File: src/rtl/program_memory_arbiter.sv
// program_memory_arbiter
// Shares the single combinational read port of the program-memory ROM between
// instruction fetch (F) and the debug/loader readback port (D). Each request
// carries a byte address in the text segment. The block translates that address
// to a word index and range-checks it. A granted request returns its data one
// cycle later from a registered response, and a new grant can be made every cycle.
//
// Configuration macro: PM_ARB_FIXED_PRIORITY_EN
//   undefined (default): round-robin between F and D on conflict.
//   defined            : F always wins conflicts, so D can be starved.
//                        Ports and latency are identical in both builds.

`default_nettype none

module program_memory_arbiter #(
   parameter int                    MEMORY_DEPTH = 32,
   parameter int                    DATA_WIDTH   = 32,
   parameter logic [DATA_WIDTH-1:0] BASE_ADDR    = 32'h0040_0000
) (
   input  logic                  clk,
   input  logic                  reset,
   // requester F: instruction fetch
   input  logic                  fetch_req_i,
   input  logic [DATA_WIDTH-1:0] fetch_addr_i,
   output logic                  fetch_gnt_o,
   output logic                  fetch_valid_o,
   output logic [DATA_WIDTH-1:0] fetch_data_o,
   output logic                  fetch_err_o,
   // requester D: debug / loader readback
   input  logic                  dbg_req_i,
   input  logic [DATA_WIDTH-1:0] dbg_addr_i,
   output logic                  dbg_gnt_o,
   output logic                  dbg_valid_o,
   output logic [DATA_WIDTH-1:0] dbg_data_o,
   output logic                  dbg_err_o,
   // program memory read port
   output logic [DATA_WIDTH-1:0] rom_addr_o,
   input  logic [DATA_WIDTH-1:0] rom_data_i
);

   localparam logic [DATA_WIDTH-1:0] DEPTH_C = DATA_WIDTH'(MEMORY_DEPTH);
   localparam logic [DATA_WIDTH-1:0] ZERO_C  = {DATA_WIDTH{1'b0}};

   // Address is faulty if misaligned, below the text base, or past the last ROM word.
   function automatic logic addr_fault(input logic [DATA_WIDTH-1:0] a);
      logic [DATA_WIDTH-1:0] off;
      off = a - BASE_ADDR;
      return (a[1:0] != 2'b00) || (a < BASE_ADDR) || ((off >> 2'd2) >= DEPTH_C);
   endfunction

   // Byte address to ROM word index, relative to the text base.
   function automatic logic [DATA_WIDTH-1:0] word_index(input logic [DATA_WIDTH-1:0] a);
      logic [DATA_WIDTH-1:0] off;
      off = a - BASE_ADDR;
      return off >> 2'd2;
   endfunction

   logic                  fetch_gnt_s;
   logic                  dbg_gnt_s;
   logic [DATA_WIDTH-1:0] sel_addr_s;
   logic                  any_gnt_s;
   logic                  fault_s;
   logic [DATA_WIDTH-1:0] rom_addr_s;

   logic                  fetch_valid_r;
   logic                  fetch_err_r;
   logic [DATA_WIDTH-1:0] fetch_data_r;
   logic                  dbg_valid_r;
   logic                  dbg_err_r;
   logic [DATA_WIDTH-1:0] dbg_data_r;

`ifndef PM_ARB_FIXED_PRIORITY_EN
   typedef enum logic {
      WIN_F = 1'b0,
      WIN_D = 1'b1
   } winner_t;

   winner_t last_winner_r;
`endif

   // Arbitration: pick at most one requester this cycle; nothing while in reset.
   always_comb begin
      fetch_gnt_s = 1'b0;
      dbg_gnt_s   = 1'b0;
      if (reset) begin
         fetch_gnt_s = 1'b0;
         dbg_gnt_s   = 1'b0;
      end else begin
`ifdef PM_ARB_FIXED_PRIORITY_EN
         fetch_gnt_s = fetch_req_i;
         dbg_gnt_s   = dbg_req_i & ~fetch_req_i;
`else
         case ({fetch_req_i, dbg_req_i})
            2'b10:   fetch_gnt_s = 1'b1;
            2'b01:   dbg_gnt_s   = 1'b1;
            2'b11: begin
               if (last_winner_r == WIN_D) begin
                  fetch_gnt_s = 1'b1;
               end else begin
                  dbg_gnt_s   = 1'b1;
               end
            end
            default: begin
               fetch_gnt_s = 1'b0;
               dbg_gnt_s   = 1'b0;
            end
         endcase
`endif
      end
   end

   // Translate the winner's address; an idle or faulting cycle drives index 0 to the ROM.
   always_comb begin
      any_gnt_s  = fetch_gnt_s | dbg_gnt_s;
      sel_addr_s = ZERO_C;
      if (fetch_gnt_s) begin
         sel_addr_s = fetch_addr_i;
      end else if (dbg_gnt_s) begin
         sel_addr_s = dbg_addr_i;
      end else begin
         sel_addr_s = ZERO_C;
      end
      fault_s = any_gnt_s & addr_fault(sel_addr_s);
      if (any_gnt_s && !fault_s) begin
         rom_addr_s = word_index(sel_addr_s);
      end else begin
         rom_addr_s = ZERO_C;
      end
   end

`ifndef PM_ARB_FIXED_PRIORITY_EN
   // Remember who won last so the other side wins the next conflict.
   always_ff @(posedge clk) begin
      if (reset) begin
         last_winner_r <= WIN_D;
      end else if (fetch_gnt_s) begin
         last_winner_r <= WIN_F;
      end else if (dbg_gnt_s) begin
         last_winner_r <= WIN_D;
      end else begin
         last_winner_r <= last_winner_r;
      end
   end
`endif

   // Response registers: one-cycle read latency; data holds while no new response.
   always_ff @(posedge clk) begin
      if (reset) begin
         fetch_valid_r <= 1'b0;
         fetch_err_r   <= 1'b0;
         fetch_data_r  <= ZERO_C;
         dbg_valid_r   <= 1'b0;
         dbg_err_r     <= 1'b0;
         dbg_data_r    <= ZERO_C;
      end else begin
         fetch_valid_r <= fetch_gnt_s;
         fetch_err_r   <= fetch_gnt_s & fault_s;
         dbg_valid_r   <= dbg_gnt_s;
         dbg_err_r     <= dbg_gnt_s & fault_s;
         if (fetch_gnt_s) begin
            fetch_data_r <= fault_s ? ZERO_C : rom_data_i;
         end else begin
            fetch_data_r <= fetch_data_r;
         end
         if (dbg_gnt_s) begin
            dbg_data_r <= fault_s ? ZERO_C : rom_data_i;
         end else begin
            dbg_data_r <= dbg_data_r;
         end
      end
   end

   assign fetch_gnt_o   = fetch_gnt_s;
   assign dbg_gnt_o     = dbg_gnt_s;
   assign rom_addr_o    = rom_addr_s;
   assign fetch_valid_o = fetch_valid_r;
   assign fetch_err_o   = fetch_err_r;
   assign fetch_data_o  = fetch_data_r;
   assign dbg_valid_o   = dbg_valid_r;
   assign dbg_err_o     = dbg_err_r;
   assign dbg_data_o    = dbg_data_r;

endmodule

`default_nettype wire

File: config.mk
export PLATFORM = ihp-sg13g2
export DESIGN_NAME = program_memory_arbiter
export DESIGN_NICKNAME = d
export VERILOG_FILES = /design/src/rtl/program_memory_arbiter.sv
export SDC_FILE = /design/constraint.sdc
export NUM_CORES = 1
export LEC_CHECK = 0
export ABC_AREA = 1
export BUFFER_PORTS_ARGS = -buffer_cell sg13g2_buf_2
export CORE_AREA = 20 20 130 144
export DETAILED_ROUTE_END_ITERATION = 10
export DIE_AREA = 0 0 150 164
export PLACE_DENSITY = 0.8
export RECOVER_POWER = 100
export SLEW_MARGIN = 20
export SYNTH_ARGS = -nofsm -noshare
export SYNTH_HDL_FRONTEND = slang
export SYNTH_SLANG_ARGS = --single-unit
export TNS_END_PERCENT = 100
File: constraint.sdc
create_clock -name clk -period 1.3 [get_ports clk]
set_input_delay 0.195 -clock clk [delete_from_list [all_inputs] [get_ports clk]]
set_output_delay 0.195 -clock clk [all_outputs]
set_load 0.005 [all_outputs]
After elaboration in Yosys (flattened, before gate mapping):

Cells that the tools add are included.

* bits in registers: 69
* bits in latches: 0
* RAM bits: 0
* ROM bits: 0
* output and inout bits: 102
* logic and storage cells: 35
* memories kept: 0

* $add $sub $neg: 1
* multiply operators: 0
* div/mod/pow operators: 0
* $lt $le $gt $ge: 2
* equal/unequal tests: 3
* shift-type cells: 0
* muxes and demuxes: 12
* bitwise gates (word level): 4
* reduce and logical (&&, ||, !) cells: 6

Operator list (number)
* $mux W32: 3
* $lt A32 B23 Y1 const B: 1
* $sub A32 B23 Y32 const B: 1
* $ge A30 B6 Y1 const B: 1
* $mux W30: 1
* $mux W1: 6
* $eq A2 B2 Y1 const B: 2
* $pmux W1 S2: 2
* $reduce_bool A2 Y1: 2
* $and A1 B1 Y1: 3
* $eq A2 B1 Y1 const B: 1
* $logic_or A1 B1 Y1: 2
* $logic_and A1 B1 Y1: 1
* $logic_not A1 Y1: 1
* $or A1 B1 Y1: 1

Longest topological paths before layout:

Gate-level depths: netlist (run 1).

* depth after elaboration: 12
* depth in mapped cells: 12

Worst setup path before layout (run 1):

No wires, ideal clock.

* path type: input port to flip-flop
* start point: in dbg_req_i
* end point: reg fetch_data_r[0], in the netlist fetch_data_o[0]
* setup time: 0.124 ns
* arrival time: 1.050 ns
* slack: 0.125 ns
* stages: 12
* buffers on the path: 2
* cell sequence: inv_2 > nor2_1 > nor3_2 > buf_2 > nand2_1 > o21ai_1 > nor2b_1 > nand2_2 > nand2_2 > buf_8 > nand2_1 > a21oi_1

* cells in the longest elaborated chain, start to end: 10
* elaborated cells between the ends (all ways): 18
* classes of those cells: 1 x add/sub; 2 x order compare; 3 x eq/ne; 7 x mux; 2 x bitwise; 3 x reduce/logical

RTL lines
* start, declared: line 30 `input logic dbg_req_i,`
* $eq A2 B2 Y1 / $eq A2 B1 Y1 (equally long branches): line 93 `case ({fetch_req_i, dbg_req_i})`
* $pmux W1 S2: line 93
* $mux W1: line 85 `if (reset) begin`
* $mux W32: line 118 `end else if (dbg_gnt_s) begin`
* $mux W32: line 116 `if (fetch_gnt_s) begin`
* $sub A32 B23 Y32, or another cell as far along: line 47 `off = a - BASE_ADDR;`
* $ge A30 B6 Y1 / $logic_or A1 B1 Y1 (equally long branches): line 48 `return (a[1:0] != 2'b00) || (a < BASE_ADDR) || ((off >> 2'd2) >= DEPTH_C);`
* $logic_or A1 B1 Y1: line 48
* $and A1 B1 Y1: line 123 `fault_s = any_gnt_s & addr_fault(sel_addr_s);`
* $mux W32: line 161 `fetch_data_r <= fault_s ? ZERO_C : rom_data_i;`
* end signal, assigned: line 161
* end signal, assigned: line 163 `fetch_data_r <= fetch_data_r;`
* end, declared: line 67 `logic [DATA_WIDTH-1:0] fetch_data_r;`

Several ways; a longest one is shown, not always the timed one.
A chain may end at the register's enable or synchronous reset.

Worst setup path after layout (run 1):

* start point: reg last_winner_r
* end point: out rom_addr_o[1]

* cells in the longest elaborated chain, start to end: 12
* elaborated cells between the ends (all ways): 19
* classes of those cells: 1 x add/sub; 2 x order compare; 9 x mux; 2 x bitwise; 5 x reduce/logical

RTL lines
* start, declared: line 78 `winner_t last_winner_r;`
* start signal, assigned: line 141 `last_winner_r <= last_winner_r;`
* $mux W1: line 97 `if (last_winner_r == WIN_D) begin`
* $pmux W1 S2: line 93
* $mux W1: line 85
* $mux W32: line 118
* $mux W32: line 116
* $sub A32 B23 Y32, or another cell as far along: line 47, 54
* $ge A30 B6 Y1 / $logic_or A1 B1 Y1 (equally long branches): line 48
* $logic_or A1 B1 Y1: line 48
* $and A1 B1 Y1: line 123
* $logic_not A1 Y1: line 124 `if (any_gnt_s && !fault_s) begin`
* $logic_and A1 B1 Y1: line 124
* $mux W30 (*): line 124
* end, declared: line 37 `output logic [DATA_WIDTH-1:0] rom_addr_o,`

Every way passes the cells marked *; elsewhere a longest branch is shown, timed or not.

==> impl_summary.md, run 1 <==
Floorplan
The die is 164 microns tall. Tap insertion was completed with 0 tapcells. The total die area is between 20000 and 25000 sq um. The area of the placeable core is 13200 sq um.

Row generation in the floorplan step produced 32 rows. The count of pins on the block boundary is 202. The initial standard-cell utilization of the core is between 40% and 50%. The width of the die is about 150 microns.

Finish
Compared with the post-synthesis result, the final layout area differs by 50.1%. The area of the multi-input gates is 2370 sq um. The post-route netlist has 31.5% of its cells at a drive strength greater than 1. The sequential cell area is 3380 sq um. The total of fill cells in the finished design is between 700 and 800.

The net total in the final layout is 764. The number of inserted diodes is 0.

Place
The count of buffers added on input and output ports is 174. Detailed placement finished with a half-perimeter wire length of 14200 microns. The congestion estimate from routability-driven global placement came to between 0.5 and 0.6. The pre-CTS setup slack is -0.0215 ns.

Route
Summed over all layers, the routed wires come to 17200 microns. After detailed routing, the wire length on Metal2 is 10100 microns. After detailed routing, the Metal4 layer carries 605 microns of wire.

In this run the top signal layer used is Metal4. The remaining number of nets flagged by the antenna check after routing is 0. The post-detailed-route DRC marker count is 0.

The routed design uses about 6600 microns of Metal3 wire. The number of iterations in the first detailed-routing pass is 4. Dividing the detail-routed wire length by the instance count gives 25.6 microns. The detailed router finished its first iteration with 155 violations. Summing over every cut layer, the via total after detailed routing is 3361.

Dividing the detail-routed via count by the number of cells gives 4.99.

Clock tree
Clock-pin slew was measured on the worst setup and hold paths at 0.03 ns. The clock root buffer is sg13g2_buf_4. TritonCTS built the clock tree. The total CTS buffers is 17. The clock tree synthesis step divided the H-tree into 4 levels.

The clock latency of the later-clocked register in the worst-skew pair is about 0.33 ns. The maximum number of buffers from clock root to sink is 2. The number of clock sinks seen by CTS is 69.

GRT
The first global-routing pass estimated 24400 microns of wire. The number of antenna violations at the first check in global routing is 0. Across every metal layer, demand over resource in global routing totals under 10%.

The number of global-route vias before repair was between 3k and 4k. Summed over all layers, the global routing overflow is 0. The pin count of the biggest net entering global routing is 17.

Synth
The cell count after synthesis came out at 375. The flip-flop and latch count after synthesis is about 70. After synthesis, the largest area contributor takes up 56.3% of total cell area. The cell area after synthesis is 6000 sq um. The sequential share of the synthesized area is between 50% and 60%.

The most area-hungry cell type in the Yosys netlist is sg13g2_dfrbpq_1. In this run, distinct cell masters in the synthesized netlist total 22. Yosys attributes the largest share of cell area to sg13g2_dfrbpq_1 56%, sg13g2_a21oi_1 6.8%, sg13g2_o21ai_1 6.8%. Among all flip-flop cells after synthesis, the most frequent one is sg13g2_dfrbpq_1.

A synthesized cell averages 16.0 sq um. By count the netlist is led by 69 x sg13g2_dfrbpq_1, 47 x sg13g2_buf_1, 45 x sg13g2_a21oi_1, 45 x sg13g2_o21ai_1, 41 x sg13g2_nand3_1. The most frequent cell after synthesis is sg13g2_dfrbpq_1. The count of synthesis-stage warnings from yosys is 1.

Timing
Setup repair after global routing could not meet its margin everywhere. The routed design could run at a clock period as short as roughly 1.4 ns. The part of the cycle the worst path needs is 107%. The worst-case headroom to the max-slew limit is 89.5%. The hold violation total from the final report is 0.

Timing would allow up to 720 MHz. The total count of max-transition violations in the final report is 0. The post-route worst setup slack is -0.0889 ns. The final count of negative-setup-slack endpoints is 68.

The slew of the pin with the lowest slew margin is around 0.26 ns. For the final database, setup skew stands at 0.00266 ns. The max-fanout violation count was 1.

Job
The tool flagged a number of max-cap violations equal to 0.

Run status
The final reports fail on max-fanout violations, negative setup slack. The run finished, with violations left.

Hold path
The path class of the tightest hold or removal check is in -> reg.

Power and ir drop
The worst-case IR drop observed on VDD is between 7 and 8 mV. Power comes to 0.00526 W. Summed over all cells, the static leakage comes to 313 nW.

Dividing total power by cell area gives a power density of 584 nW/um^2.

Setup path
STA classifies the critical path endpoint as an output pin. The data arrival time of the critical path is 1.19 ns. Of all nets on the critical path, the largest fanout is 6. The critical path in this run is classified as reg -> out. The required time of the critical path is 1.11 ns. The startpoint class of the critical path is a flop.
==> layout by cell type, fill, tap and decap left out <==
master                instances
sg13g2_o21ai_1               45
sg13g2_nor2_2                 3
sg13g2_dfrbpq_2               1
sg13g2_buf_1                104
sg13g2_nand4_1                1
sg13g2_inv_1                 19
sg13g2_tiehi                 69
sg13g2_a21oi_1                7
sg13g2_a22oi_1                5
sg13g2_nor2_1                35
sg13g2_buf_8                 25
sg13g2_nand2_1               35
sg13g2_nand3_1               41
sg13g2_a21oi_2               39
sg13g2_and2_1                 1
sg13g2_tielo                 27
sg13g2_nor2b_1                1
sg13g2_nor3_1                 2
sg13g2_buf_16                 1
sg13g2_nor3_2                 1
sg13g2_buf_4                  2
sg13g2_dlygate4sd3_1          1
sg13g2_nor2b_2                2
sg13g2_buf_2                112
sg13g2_dfrbpq_1              68
sg13g2_nand2_2               25
sg13g2_inv_2                  1
==> layout make-up <==
cell class	count	share of cell area [%]
tie cells	96	7.74
flip-flops and latches	69	37.6
clock buffers	17	4.35
multi-input cells	243	26.3
inverters	9	0.564
clock inverters	11	0.665
repair buffers	228	22.9
==> cells by family after synthesis <==
logic type | after synthesis | share of synthesized area, %
AO/OA/AOI/OAI | 96 | 14.7
buffers and inverters | 61 | 7.95
flip-flops | 69 | 56.3
other | 2 | 0.242
AND/OR/NAND/NOR | 147 | 20.7
==> critical path, stage by stage, from the launching register on <==
cell,delay (ns)
sg13g2_dfrbpq_2,0.21
sg13g2_nor2_2,0.05
sg13g2_nor3_2,0.09
sg13g2_nand2_1,0.07
sg13g2_o21ai_1,0.05
sg13g2_nor2b_2,0.13
sg13g2_nand2_2,0.10
sg13g2_nor2_1,0.08
sg13g2_buf_2,0.09
==> power by group <==
| part | total (W) | internal, W | switching (W) |
|---|---|---|---|
| logic | 0.000606 | 0.000267 | 0.000339 |
| registers | 0.00309 | 0.00305 | 0.0000492 |
| clock network | 0.00156 | 0.000951 | 0.000607 |
| total | 0.00526 | 0.00426 | 0.000995 |
==> stage by stage <==
step | util (%) | std cells | cell area [sq um] | setup TNS, ns | hold slack [ns]
3_3_place_gp | 62.0 | 636 | 8200 | 0 | 0.286
4_1_cts | 66.4 | 666 | 8780 | -1.15 | 0.00118
6_report | 68.0 | 673 | 9010 | -3.60 | 0.0424
2_1_floorplan | - | 469 | 6680 | 0 | 0.253
5_1_grt | 68.0 | 673 | 9010 | -10.45 | 0.0165
3_5_place_dp | 62.0 | 636 | 8200 | -0.202 | 0.288
==> per-layer routing <==
| layer | vias up | global-route usage, % |
|---|---|---|
| Metal2 | 1495 | 25.6 |
| Metal1 | 1778 | - |
| Metal5 | - | 0 |
| Metal3 | 88 | 12.5 |
| Metal4 | 0 | 0.227 |
==> what timing repair did <==
action | in CTS | in global routing
endpoints found under the setup margin | 7 | 71
gates resized for setup | 27 | 47
hold buffers | 0 | 1
setup buffers | 3 | 7
endpoints found under the hold margin | 0 | 1
pin swaps | 1 | 6
==> state kept, by name, summed over array words and instances (netlist names) <==
name and flops:
fetch_valid_o 1, fetch_data_o 32, dbg_data_o 32, dbg_valid_o 1, dbg_err_o 1, fetch_err_o 1, last_winner_r 1
==> worst paths after layout <==
kind	depth (start not counted)	slack [ns]	end	start
hold reg to reg	2	0.30	fetch_data_o[6]$_SDFFE_PP0P_	fetch_data_o[6]$_SDFFE_PP0P_
setup / recovery	8	-0.09	rom_addr_o[1]	last_winner_r$_SDFFE_PP1P_
setup reg to reg	12	-0.09	fetch_data_o[22]$_SDFFE_PP0P_	last_winner_r$_SDFFE_PP1P_
hold / removal	3	0.04	fetch_data_o[7]$_SDFFE_PP0P_	rom_data_i[7]
(Power assumes the default switching activity.)
==> run 2: changes to the inputs <==
- CORE_AREA: 20 20 130 144 -> 20 20 135 150
- DIE_AREA: 0 0 150 164 -> 0 0 155 170
- PLACE_DENSITY: 0.8 -> 0.76
- SKIP_LAST_GASP: not set -> 1
- clock period: 1.3 -> 1.27 ns (I/O delays scaled with it)
==> impl_summary.md, run 2 (synthesized netlist as in run 1, its figures left out) <==
Route
The detailed-routed wire length on Metal4 is 578 microns (-4.5%). The routed length on Metal3 is 6690 microns (+2.0%). The number of DRC violations after detailed-routing iteration 0 was 154 (-0.65%). The post-detailed-route DRC marker count was 0 (unchanged). The total vias in the final route is 3409 (+1.4%).

The number of iterations in the first detailed-routing pass is 4 (unchanged). The sum of routed wire segments on Metal2 is 10200 microns (+1.1%). The detailed-route wire length per cell is 25.4 microns (-0.56%). The total length of routed wires is 17400 microns (+1.2%). The routed via count divided by cell count came to 4.98 (-0.35%).

The remaining number of nets flagged by the antenna check after routing was 0 (unchanged).

Timing
The max-fanout violation count was 1 (unchanged). The post-route setup TNS is -4.29 ns (-0.691 ns). The worst-case headroom to the max-slew limit is 89.9% (+0.36 points). Setup repair after global routing could not meet its margin everywhere. The hold violation total from the final report was 0 (unchanged). The largest clock skew in the final design was 0.00270 ns (+0.0000400 ns).

The achievable frequency is 705 MHz. The total count of max-transition violations in the final report is 0 (unchanged). The minimum clock period is around 1.4 ns. The slew of the pin with the lowest slew margin is 0.253 ns (-0.00905 ns). The post-route worst setup slack is -0.148 ns (-0.0591 ns).

Dividing the final minimum period by the clock period gives 112%. The final count of negative-setup-slack endpoints was 63 (-7.4%).

Clock tree
The total CTS buffers was 17 (unchanged). The cell sitting at the root of the clock tree is a sg13g2_buf_4. The maximum number of buffers from clock root to sink is 2 (unchanged). The clock-pin slew reported for the worst setup and hold paths after clock tree synthesis was 0.03 ns (about the same).

The clock latency of the later-clocked register in the worst-skew pair is 0.33 ns (about the same). The number of H-tree levels was 4 (unchanged). The number of clock sinks seen by CTS is 69 (unchanged). TritonCTS built the clock tree.

Floorplan
The height of the die is 170 microns (+3.7%). The width of the die came to 155 microns (+3.3%). The area of the placeable core is 14300 sq um (+8.1%). The total number of placement rows is 33 (+3.1%). The initial standard-cell utilization of the core is 41.9% (-3.4 points). The tap cell instance count is 0 (unchanged).

The total die area is 26400 sq um (+7.1%). The count of pins on the block boundary is 202 (unchanged).

Setup path
The worst register-to-register path ends at fetch_data_o[28]$_SDFFE_PP0P_. The startpoint class of the critical path is a flop. The worst setup path is captured at an output pin. The cell count of the worst reg-to-reg path is 12 (unchanged).

The required time of the critical path came to 1.08 ns (-0.03 ns). The cell family contributing the most delay on the critical path is simple AND/OR/NAND/NOR gates. The signal on the critical path passes through a21oi_2, nand2_2, o21ai_1, nor2b_2, nand2_2, buf_8, nor2_2, buf_2. The data arrival time of the critical path was 1.23 ns (+0.04 ns).

The first element of the critical path is last_winner_r$_SDFFE_PP1P_. The critical path in this run is classified as reg -> out. The number of cells on the critical path came to 8 (unchanged).

The slowest cell on the critical path is sg13g2_dfrbpq_2. The dominant cell type by count on the critical path is sg13g2_nand2_2. The reg-to-reg critical path startpoint is last_winner_r$_SDFFE_PP1P_. The largest stage delay on the critical path is 0.20 ns (about the same).

The most critical setup path has its endpoint at rom_addr_o[3]. The setup slack on the worst flop-to-flop path was -0.15 ns (-0.06 ns). The number of buffer and inverter instances along the worst setup path is 2 (+1).

The biggest fanout along the worst timing path came to 5 (-1).

Finish
The fraction of layout cells with a size suffix above 1 came to 32.6% (+1.1 points). Leaving out fill and tap cells, the most frequent cells in the layout are 116 x sg13g2_buf_2, 109 x sg13g2_buf_1, 69 x sg13g2_tiehi, 68 x sg13g2_dfrbpq_1, 45 x sg13g2_o21ai_1. The layout-stage area growth over the synthesis result is 54.0%. The most common cell after layout, fill and taps aside is sg13g2_buf_2. The number of inserted diodes was 0 (unchanged). The total of fill cells in the finished design is 804 (+11%). The net total in the final layout is 776 (+1.6%).

Job
The total of max-cap violations is 0 (unchanged).

Power and ir drop
The power density over cell area is 588 nW/um^2 (+0.69%). The cell leakage power came to 367 nW (+18%). The maximum vdd ir drop is 7.16 mV (-2.5%). The total power of the final layout came to 0.00543 W (+3.3%).

GRT
The total global routing track utilization is 8.63% (-0.56 points). The number of global-route vias before repair is 3444 (+0.73%). The first-pass GRT wire length is 24600 microns (+0.94%).

The aggregate global routing overflow was 0 (unchanged). The number of antenna violations at the first check in global routing was 0 (unchanged). The pin count of the biggest net entering global routing is 17 (unchanged).

Place
The estimated wirelength of the detail-placed design is 14100 microns (-0.71%). The final estimated routing congestion in global placement was 0.561 (+6.8%). The number of buffers added on ports is 174 (unchanged).

Run status
The run finished, with violations left. The final reports fail on max-fanout violations, negative setup slack.

Hold path
In this run the worst hold path is classified as in -> reg.
-- run 2: worst min path at each step --
stage | startpoint | endpoint | slack, ns | cells after the start
5_1_grt | rom_data_i[2] | fetch_data_o[2]$_SDFFE_PP0P_ | 0.01 | 3
3_5_place_dp | dbg_data_o[9]$_SDFFE_PP0P_ | dbg_data_o[9]$_SDFFE_PP0P_ | 0.29 | 2
4_1_cts | rom_data_i[9] | dbg_data_o[9]$_SDFFE_PP0P_ | 0.02 | 3
6_report | rom_data_i[3] | fetch_data_o[3]$_SDFFE_PP0P_ | 0.03 | 3
3_3_place_gp | dbg_data_o[8]$_SDFFE_PP0P_ | dbg_data_o[8]$_SDFFE_PP0P_ | 0.29 | 2
2_1_floorplan | reset | fetch_valid_o$_SDFF_PP0_ | 0.25 | 1
-- run 2: metal layers --
metal	up-vias	part of all wire [%]	track usage [%]
Metal2	1532	58	24.1
Metal4	0	3.3	0.211
Metal5	-	0	0
Metal1	1806	-	-
Metal3	71	38	11.8
-- run 2: power by group --
part           internal (W)  switching, W
Combinational      0.000313      0.000355
Clock              0.000974      0.000624
Sequential          0.00312     0.0000490
Total               0.00440       0.00103
-- run 2: layout make-up --
cell class	instances	area, sq um	share of cell area [%]
multi-input combinational	243	2380	25.8
timing repair buffer	240	2280	24.6
tie	96	697	7.54
sequential	69	3380	36.6
clock inverter	11	59.9	0.648
inverter	9	50.8	0.550
clock buffer	17	392	4.24
-- run 2: what timing repair did --
| action | 4_1_cts | 5_1_grt |
|---|---|---|
| gates resized for setup | 15 | 61 |
| hold endpoints to repair | 1 | 0 |
| hold buffers | 1 | 0 |
| setup endpoints to repair | 7 | 71 |
| setup buffers | 4 | 10 |
| pin swaps | 3 | 6 |
-- run 2: tightest hold or removal path: cells and delay by family --
| family | cells | cell delay (ns) |
|---|---|---|
| buffers and inverters | 1 | 0.06 |
| AND/OR/NAND/NOR | 2 | 0.08 |
-- run 2: through the flow --
step | setup slack [ns] | util (%) | hold WS [ns] | cells | cell area, sq um
floorplan | 0.0996 | - | 0.249 | 469 | 6680
global placement | 0.00212 | 58.2 | 0.288 | 644 | 8330
detailed placement | -0.0481 | 58.2 | 0.289 | 644 | 8330
CTS | -0.129 | 62.1 | 0.0175 | 677 | 8890
global route | -0.234 | 64.6 | 0.0114 | 685 | 9240
finish | -0.148 | 64.6 | 0.0298 | 685 | 9240
